## src/rtl/jtag_arbiter_pkg.sv

```systemverilog
// Shared JTAG sequencer opcodes, arbiter state encodings and the command word layout.
package jtag_arbiter_pkg;

  localparam logic [4:0] FIFO_CMD_NOP     = 5'd0;
  localparam logic [4:0] FIFO_CMD_WR      = 5'd1;
  localparam logic [4:0] FIFO_CMD_STORE   = 5'd2;
  localparam logic [4:0] FIFO_CMD_EXECUTE = 5'd3;
  localparam logic [4:0] FIFO_CMD_FLUSH   = 5'd4;

  localparam logic [1:0] ST_IDLE  = 2'd0;
  localparam logic [1:0] ST_OWN   = 2'd1;
  localparam logic [1:0] ST_ABORT = 2'd2;
  localparam logic [1:0] ST_DRAIN = 2'd3;

  typedef struct packed {
    logic [7:0] tms;
    logic [7:0] tdi;
    logic [7:0] read;
    logic [2:0] bits;
    logic [4:0] command;
  } seq_cmd_t;

endpackage

```

## src/rtl/jtag_arbiter_if.sv

```systemverilog
// Arbiter <-> JTAG controller link: command stream out, TDO/flush return path in.
interface jtag_arbiter_if;
  logic       out_seq_empty;
  logic [7:0] out_seq_tms;
  logic [7:0] out_seq_tdi;
  logic [7:0] out_seq_read;
  logic [2:0] out_seq_bits;
  logic [4:0] out_seq_command;
  logic       out_seq_re;
  logic       in_seq_full;
  logic       in_seq_we;
  logic [7:0] in_seq_tdo;
  logic       in_seq_flushed;

  modport master (
    output out_seq_empty, out_seq_tms, out_seq_tdi, out_seq_read, out_seq_bits,
           out_seq_command, in_seq_full,
    input  out_seq_re, in_seq_we, in_seq_tdo, in_seq_flushed
  );

  modport slave (
    input  out_seq_empty, out_seq_tms, out_seq_tdi, out_seq_read, out_seq_bits,
           out_seq_command, in_seq_full,
    output out_seq_re, in_seq_we, in_seq_tdo, in_seq_flushed
  );
endinterface

```

## src/rtl/jtag_arbiter.sv

```systemverilog
// Two-requester JTAG command arbiter: whole transactions (up to FLUSH) are granted round-robin,
// an owner idle for TIMEOUT cycles is terminated with a synthetic FLUSH.
module jtag_arbiter
  import jtag_arbiter_pkg::*;
#(
  parameter logic [15:0] TIMEOUT = 16'd4096
) (
  input  logic       clk,
  input  logic       rst_n,
  input  logic       req0_empty,
  input  logic [7:0] req0_tms,
  input  logic [7:0] req0_tdi,
  input  logic [7:0] req0_read,
  input  logic [2:0] req0_bits,
  input  logic [4:0] req0_command,
  output logic       req0_re,
  input  logic       req0_full,
  output logic       req0_tdo_we,
  output logic [7:0] req0_tdo,
  output logic       req0_flushed,
  output logic       req0_aborted,
  input  logic       req1_empty,
  input  logic [7:0] req1_tms,
  input  logic [7:0] req1_tdi,
  input  logic [7:0] req1_read,
  input  logic [2:0] req1_bits,
  input  logic [4:0] req1_command,
  output logic       req1_re,
  input  logic       req1_full,
  output logic       req1_tdo_we,
  output logic [7:0] req1_tdo,
  output logic       req1_flushed,
  output logic       req1_aborted,
  jtag_arbiter_if.master seq,
  output logic [1:0] grant
);

  logic [1:0]  state;
  logic        owner;
  logic        last_grant;
  logic        abort_rec;
  logic [15:0] idle_cnt;
  logic [1:0]  drain_cnt;

  seq_cmd_t    cmd0, cmd1, own_cmd;
  logic        own_empty, own_full, pick, busy;
  logic [15:0] idle_nxt;

  assign cmd0 = '{tms: req0_tms, tdi: req0_tdi, read: req0_read, bits: req0_bits, command: req0_command};
  assign cmd1 = '{tms: req1_tms, tdi: req1_tdi, read: req1_read, bits: req1_bits, command: req1_command};

  // On a tie the requester not granted last wins; otherwise whoever is non-empty.
  always_comb begin
    own_cmd   = owner ? cmd1 : cmd0;
    own_empty = owner ? req1_empty : req0_empty;
    own_full  = owner ? req1_full : req0_full;
    pick      = (!req0_empty && !req1_empty) ? ~last_grant : req0_empty;
    idle_nxt  = idle_cnt + 16'd1;
  end

  assign busy  = (state != ST_IDLE);
  assign grant = busy ? (owner ? 2'b10 : 2'b01) : 2'b00;

  always_comb begin
    seq.out_seq_empty   = 1'b1;
    seq.out_seq_tms     = 8'h00;
    seq.out_seq_tdi     = 8'h00;
    seq.out_seq_read    = 8'h00;
    seq.out_seq_bits    = 3'd0;
    seq.out_seq_command = 5'd0;
    req0_re             = 1'b0;
    req1_re             = 1'b0;
    case (state)
      ST_OWN: begin
        seq.out_seq_empty   = own_empty;
        seq.out_seq_tms     = own_cmd.tms;
        seq.out_seq_tdi     = own_cmd.tdi;
        seq.out_seq_read    = own_cmd.read;
        seq.out_seq_bits    = own_cmd.bits;
        seq.out_seq_command = own_cmd.command;
        req0_re             = !owner && seq.out_seq_re;
        req1_re             = owner && seq.out_seq_re;
      end
      ST_ABORT: begin
        seq.out_seq_empty   = 1'b0;
        seq.out_seq_command = FIFO_CMD_FLUSH;
      end
      default: ;
    endcase
  end

  assign req0_tdo_we     = busy && !owner && seq.in_seq_we;
  assign req1_tdo_we     = busy && owner && seq.in_seq_we;
  assign req0_tdo        = (busy && !owner) ? seq.in_seq_tdo : 8'h00;
  assign req1_tdo        = (busy && owner) ? seq.in_seq_tdo : 8'h00;
  assign seq.in_seq_full = busy && own_full;

  always_ff @(posedge clk or negedge rst_n) begin
    if (!rst_n) begin
      state        <= ST_IDLE;
      owner        <= 1'b0;
      last_grant   <= 1'b1;
      abort_rec    <= 1'b0;
      idle_cnt     <= 16'd0;
      drain_cnt    <= 2'd0;
      req0_flushed <= 1'b0;
      req1_flushed <= 1'b0;
      req0_aborted <= 1'b0;
      req1_aborted <= 1'b0;
    end else begin
      req0_flushed <= 1'b0;
      req1_flushed <= 1'b0;
      req0_aborted <= 1'b0;
      req1_aborted <= 1'b0;
      case (state)
        ST_IDLE: begin
          if (!req0_empty || !req1_empty) begin
            owner      <= pick;
            last_grant <= pick;
            idle_cnt   <= 16'd0;
            abort_rec  <= 1'b0;
            state      <= ST_OWN;
          end
        end
        ST_OWN: begin
          if (seq.out_seq_re) begin
            idle_cnt <= 16'd0;
            if (!own_empty && own_cmd.command == FIFO_CMD_FLUSH) begin
              drain_cnt <= 2'd0;
              state     <= ST_DRAIN;
            end
          end else if (own_empty) begin
            idle_cnt <= idle_nxt;
            if (idle_nxt == TIMEOUT) state <= ST_ABORT;
          end
        end
        ST_ABORT: begin
          if (seq.out_seq_re) begin
            drain_cnt <= 2'd0;
            abort_rec <= 1'b1;
            state     <= ST_DRAIN;
          end
        end
        default: begin
          // drain_cnt saturates at 2: two full cycles have elapsed since the FLUSH pop.
          if (drain_cnt != 2'd2) drain_cnt <= drain_cnt + 2'd1;
          if (seq.in_seq_flushed && drain_cnt == 2'd2) begin
            state        <= ST_IDLE;
            req0_flushed <= !owner && !abort_rec;
            req1_flushed <= owner && !abort_rec;
            req0_aborted <= !owner && abort_rec;
            req1_aborted <= owner && abort_rec;
          end
        end
      endcase
    end
  end

endmodule

```

## src/flat_wrapper.sv

```systemverilog
// flat-port wrapper written by rule: the top's interface ports become plain ports
module jtag_arbiter_flat import jtag_arbiter_pkg::*;
#(
  parameter logic [15:0] TIMEOUT = 16'd4096
)
  (clk, rst_n, req0_empty, req0_tms, req0_tdi, req0_read, req0_bits, req0_command, req0_re, req0_full, req0_tdo_we, req0_tdo, req0_flushed, req0_aborted, req1_empty, req1_tms, req1_tdi, req1_read, req1_bits, req1_command, req1_re, req1_full, req1_tdo_we, req1_tdo, req1_flushed, req1_aborted, grant, seq_out_seq_empty, seq_out_seq_tms, seq_out_seq_tdi, seq_out_seq_read, seq_out_seq_bits, seq_out_seq_command, seq_in_seq_full, seq_out_seq_re, seq_in_seq_we, seq_in_seq_tdo, seq_in_seq_flushed);
  jtag_arbiter_if seq_i ();
  input  logic clk;
  input  logic rst_n;
  input  logic req0_empty;
  input  logic [7:0] req0_tms;
  input  logic [7:0] req0_tdi;
  input  logic [7:0] req0_read;
  input  logic [2:0] req0_bits;
  input  logic [4:0] req0_command;
  output logic req0_re;
  input  logic req0_full;
  output logic req0_tdo_we;
  output logic [7:0] req0_tdo;
  output logic req0_flushed;
  output logic req0_aborted;
  input  logic req1_empty;
  input  logic [7:0] req1_tms;
  input  logic [7:0] req1_tdi;
  input  logic [7:0] req1_read;
  input  logic [2:0] req1_bits;
  input  logic [4:0] req1_command;
  output logic req1_re;
  input  logic req1_full;
  output logic req1_tdo_we;
  output logic [7:0] req1_tdo;
  output logic req1_flushed;
  output logic req1_aborted;
  output logic [1:0] grant;
  output wire logic [$bits(seq_i.out_seq_empty)-1:0] seq_out_seq_empty;
  output wire logic [$bits(seq_i.out_seq_tms)-1:0] seq_out_seq_tms;
  output wire logic [$bits(seq_i.out_seq_tdi)-1:0] seq_out_seq_tdi;
  output wire logic [$bits(seq_i.out_seq_read)-1:0] seq_out_seq_read;
  output wire logic [$bits(seq_i.out_seq_bits)-1:0] seq_out_seq_bits;
  output wire logic [$bits(seq_i.out_seq_command)-1:0] seq_out_seq_command;
  output wire logic [$bits(seq_i.in_seq_full)-1:0] seq_in_seq_full;
  input wire logic [$bits(seq_i.out_seq_re)-1:0] seq_out_seq_re;
  input wire logic [$bits(seq_i.in_seq_we)-1:0] seq_in_seq_we;
  input wire logic [$bits(seq_i.in_seq_tdo)-1:0] seq_in_seq_tdo;
  input wire logic [$bits(seq_i.in_seq_flushed)-1:0] seq_in_seq_flushed;
  assign seq_out_seq_empty = seq_i.out_seq_empty;
  assign seq_out_seq_tms = seq_i.out_seq_tms;
  assign seq_out_seq_tdi = seq_i.out_seq_tdi;
  assign seq_out_seq_read = seq_i.out_seq_read;
  assign seq_out_seq_bits = seq_i.out_seq_bits;
  assign seq_out_seq_command = seq_i.out_seq_command;
  assign seq_in_seq_full = seq_i.in_seq_full;
  assign seq_i.out_seq_re = seq_out_seq_re;
  assign seq_i.in_seq_we = seq_in_seq_we;
  assign seq_i.in_seq_tdo = seq_in_seq_tdo;
  assign seq_i.in_seq_flushed = seq_in_seq_flushed;
  jtag_arbiter #(.TIMEOUT(TIMEOUT)) u_core (.clk(clk), .rst_n(rst_n), .req0_empty(req0_empty), .req0_tms(req0_tms), .req0_tdi(req0_tdi), .req0_read(req0_read), .req0_bits(req0_bits), .req0_command(req0_command), .req0_re(req0_re), .req0_full(req0_full), .req0_tdo_we(req0_tdo_we), .req0_tdo(req0_tdo), .req0_flushed(req0_flushed), .req0_aborted(req0_aborted), .req1_empty(req1_empty), .req1_tms(req1_tms), .req1_tdi(req1_tdi), .req1_read(req1_read), .req1_bits(req1_bits), .req1_command(req1_command), .req1_re(req1_re), .req1_full(req1_full), .req1_tdo_we(req1_tdo_we), .req1_tdo(req1_tdo), .req1_flushed(req1_flushed), .req1_aborted(req1_aborted), .seq(seq_i), .grant(grant));
endmodule
```

## config.mk

```make
export PLATFORM = ihp-sg13g2
export DESIGN_NAME = jtag_arbiter_flat
export DESIGN_NICKNAME = d
export VERILOG_FILES = /design/src/rtl/jtag_arbiter_pkg.sv /design/src/rtl/jtag_arbiter_if.sv /design/src/rtl/jtag_arbiter.sv /design/src/flat_wrapper.sv
export SDC_FILE = /design/constraint.sdc
export NUM_CORES = 1
export LEC_CHECK = 0
export BUFFER_PORTS_ARGS = -buffer_cell sg13g2_buf_2
export CAP_MARGIN = 20
export CELL_PAD_IN_SITES_DETAIL_PLACEMENT = 1
export CELL_PAD_IN_SITES_GLOBAL_PLACEMENT = 2
export CORE_MARGIN = 30
export CORE_UTILIZATION = 25
export CTS_CLUSTER_DIAMETER = 80
export DETAILED_ROUTE_END_ITERATION = 7
export GPL_ROUTABILITY_DRIVEN = 1
export PLACE_DENSITY_LB_ADDON = 0.2
export SLEW_MARGIN = 20
export SYNTH_ARGS = -nofsm -noshare
export SYNTH_HDL_FRONTEND = slang
export SYNTH_SLANG_ARGS = --single-unit
export TNS_END_PERCENT = 20
```

## constraint.sdc

```tcl
create_clock -name clk -period 1.7 [get_ports clk]
set_clock_uncertainty 0.05 [all_clocks]
set_input_delay 0.085 -clock clk [delete_from_list [all_inputs] [get_ports clk]]
set_output_delay 0.085 -clock clk [all_outputs]
set_load 0.05 [all_outputs]
```

==> flow_summary.toml <==
[route]
total_routed_length_um = 15190
wirelength_metal2_um = 8933
routed-wl-metal3_um = 6079
drt-pass1-iter-count = 4
routed-via-count = 2668
detailedRoute.firstIterationViolations = 169
metal4_wirelength_um = 171
post_drt_wl_per_cell_um = 32.10
post_drt_antenna_nets = 0
viasPerCell = 5.641
drc_errors_left = 0

[global_route]
global_route.overflow_total = 0
antenna_found_initial = 0
grt_pass1_vias = 2818
pin_count_of_the_biggest_net_entering_global_routing = 9
grt_util_all_layers_pct = 5.898
grt_pass1_wl_um = 21970

[synthesis]
synth-compound-area-share_pct = 21.56
synth.avg_cell_area_um2 = 12.32
yosys_warnings = 1
mux_cell_area_share_after_synthesis_pct = 1.463
ys_dominant_reg_cell = "sg13g2_dfrbpq_1"
post_synth_xor_area_fraction_pct = 0.3775
mappedNetlistArea_um2 = 3845
yosys.area_share.simple_pct = 36.76
synth_comb_area_leader = "simple AND/OR/NAND/NOR gates"
netlist_instances = 312
yosysSeqAreaShare_pct = 34.40
flop_and_latch_count_out_of_synthesis = 27
ys_types = 27
synth_fp_nets = 393

[finish]
layout.cell_area.non_filler_um2 = 5267
area_delta_synth_final_pct = 37.00
final_cell_count_no_fill = 473
antenna_cells_inserted = 0
nets = 555
final_layout_size_suffix_gt1_share_pct = 31.50
final.fill_count = 1180
utilization_pct = 35.30

[floorplanning]
fp.coreArea_um2 = 14920
floorplan.die.width_um = 184.0
io_pins = 141
vertical_die_dimension_um = 184.0
fp-row-count = 32
die_area_um2 = 33860
n_tap_cell = 0
start_util_pct = 25.77

[setup_path]
worst-endpoint-arrival_ns = 1.37
crit_path_cell_trace = "buf_1 -> buf_1 -> buf_1 -> nand2_1 -> a21oi_1 -> buf_2"
critical_path.top_delay_family = "buffers and inverters"
startpoint_kind_of_the_worst_setup_timing_path = "flip-flop"
crit_top_cell = "sg13g2_buf_1"
largest_driver_fanout_on_the_critical_path = 8
worst-path-buf-inv = 4
setup.worst_path.end_class = "output pin"
criticalPathCategory = "flip-flop to output pin"
library_cell_contributing_the_largest_single_delay_on_the_critical_path = "sg13g2_dfrbpq_1"
worst-endpoint-required_ns = 1.56
max_stage_delay_ns = 0.24

[timing]
period_minus_slack_ns = 1.504
peak_freq_mhz = 664.9
rsz0062_at_grt = "false"
worst-slew-pin-transition_ns = 0.2859
final_hold_viol_count = 0
timing_max_transition_violations_final = 0
timing.final.crit_share_pct = 88.47
setup_viol_count_final = 0
hold_slack_ns = 0.07610
slew_headroom_pct = 88.60
post_route_setup_tns_ns = 0
drv_fanout = 0

[pwr]
power.density_cell_area_nw_per_um2 = 787.4
peak_ir_drop_on_the_vdd_network_mv = 32.66
leakage_nw = 579.5

[clock_tree]
cts_buffer_depth = 2
tritoncts = "built"
clock-root-buffer = "sg13g2_buf_4"
post-cts-setup-buffer-count = 0
tritoncts.num_buffers = 5
cts.repair.resized = 0
worst_setup_hold_path_clk_slew_ns = 0.05
ctsHtreeMaxLevel = 2
clk_latency_ns = 0.19
cts_hold_buf = 0
numClockSinks = 27

[flow_run]
maxCapViolCount = 0

[place]
io_buffer_count = 140
dpl.cell_count = 467
dp_hpwl_um = 13280
placed_cell_area_um2 = 5189
place_congestion = 0.6275

[outcome]
outcome = "finished, final reports clean"

[hold_path]
min-delay-path-class = "input pin to asynchronous set/reset pin"
[per-layer routing]
| layer | track usage, % | up-vias | share of wire, % |
|---|---|---|---|
| Metal1 | - | 1410 | - |
| Metal2 | 15.95 | 1238 | 59 |
| Metal3 | 8.446 | 20 | 40 |
| Metal4 | 0 | 0 | 1.1 |
| Metal5 | 0 | - | 0 |
[path summary, 6_finish.rpt]
check                               startpoint             endpoint  slack (ns)  depth (start not counted)
hold / removal                           rst_n  u_core.idle_cnt[14]        0.08                          1
hold reg to reg            u_core.idle_cnt[13]  u_core.idle_cnt[13]        0.28                          1
max in group asynchronous                rst_n  u_core.drain_cnt[1]        1.23                          2
setup / recovery                  u_core.owner  seq_out_seq_read[4]        0.20                          6
min in group clk                    req0_empty         u_core.owner        0.08                          3
setup reg to reg            u_core.idle_cnt[1]      u_core.state[1]        0.31                          5
[area by class of cell]
class	instances	area (um^2)	share of cell area (%)
Clock buffer	5	72.58	1.378
Clock inverter	1	5.443	0.1033
Inverter	8	43.55	0.8267
Multi-Input combinational cell	259	2313	43.92
Sequential cell	27	1323	25.11
Timing Repair Buffer	173	1510	28.66
[Yosys cell counts, types with 3 or more instances]
master / count / area (um^2)
sg13g2_a22oi_1: 3 / 32.55
sg13g2_nor4_1: 4 / 43.55
sg13g2_nand2_1: 81 / 587.9
sg13g2_inv_1: 8 / 43.55
sg13g2_dfrbpq_1: 27 / 1323
sg13g2_nor2_1: 21 / 152.4
sg13g2_a21oi_1: 45 / 408.2
sg13g2_nand3_1: 9 / 81.65
sg13g2_and3_1: 3 / 38.10
sg13g2_buf_1: 15 / 108.9
sg13g2_and2_1: 20 / 181.4
sg13g2_nor3_1: 14 / 127.0
sg13g2_nand4_1: 7 / 76.20
sg13g2_o21ai_1: 26 / 235.9
sg13g2_nand2b_1: 3 / 27.22
sg13g2_a21o_1: 12 / 152.4
[kinds of logic (layout without fill, tap and decap cells)]
family | after synthesis | in the layout
multiplexers | 3 | 3
AND/OR/NAND/NOR | 169 | 169
buffers and inverters | 26 | 187
flip-flops | 27 | 27
AO/OA/AOI/OAI | 86 | 86
XOR/XNOR | 1 | 1
[flip-flops by register name (all words and copies together) (netlist names)]
signal and flops:
u_core.last_grant 1, u_core.req1_flushed 1, u_core.drain_cnt 2, u_core.owner 1, u_core.req1_aborted 1, u_core.state 2, u_core.req0_aborted 1, u_core.idle_cnt 16
u_core.abort_rec 1, u_core.req0_flushed 1
[power by group]
| part | internal, mW | total (mW) | switching, mW |
|---|---|---|---|
| Combinational | 0.775 | 2.85 | 2.08 |
| Clock | 0.111 | 0.254 | 0.143 |
| Sequential | 0.978 | 1.04 | 0.0620 |
| Total | 1.86 | 4.15 | 2.28 |
[layout by cell type, fill, tap and decap left out]
cell / count
sg13g2_nor2_2: 1
sg13g2_a22oi_1: 3
sg13g2_or3_1: 1
sg13g2_buf_4: 5
sg13g2_nand3_1: 9
sg13g2_and2_1: 20
sg13g2_nand3b_1: 1
sg13g2_nor2_1: 21
sg13g2_or2_1: 1
sg13g2_nor4_1: 4
sg13g2_buf_2: 140
sg13g2_nand2b_1: 3
sg13g2_xnor2_1: 1
sg13g2_and3_1: 3
sg13g2_nor4_2: 2
sg13g2_o21ai_1: 26
sg13g2_mux2_2: 1
sg13g2_mux2_1: 2
sg13g2_dfrbpq_1: 27
sg13g2_nor2b_1: 1
sg13g2_a21o_1: 12
sg13g2_a21oi_1: 45
sg13g2_buf_1: 33
sg13g2_inv_1: 9
sg13g2_nand4_1: 7
sg13g2_nand2_1: 81
sg13g2_nor3_1: 14
[per-stage QoR]
| stage | total power [mW] | setup WS (ns) |
|---|---|---|
| 2_1_floorplan | 3.011 | 0.3291 |
| 3_3_place_gp | 3.932 | 0.3567 |
| 3_5_place_dp | 3.943 | 0.3347 |
| 4_1_cts | 4.198 | 0.1664 |
| 5_1_grt | 4.389 | 0.04947 |
| 6_report | 4.148 | 0.1960 |
Note: power is estimated with default switching activity, not from simulation.
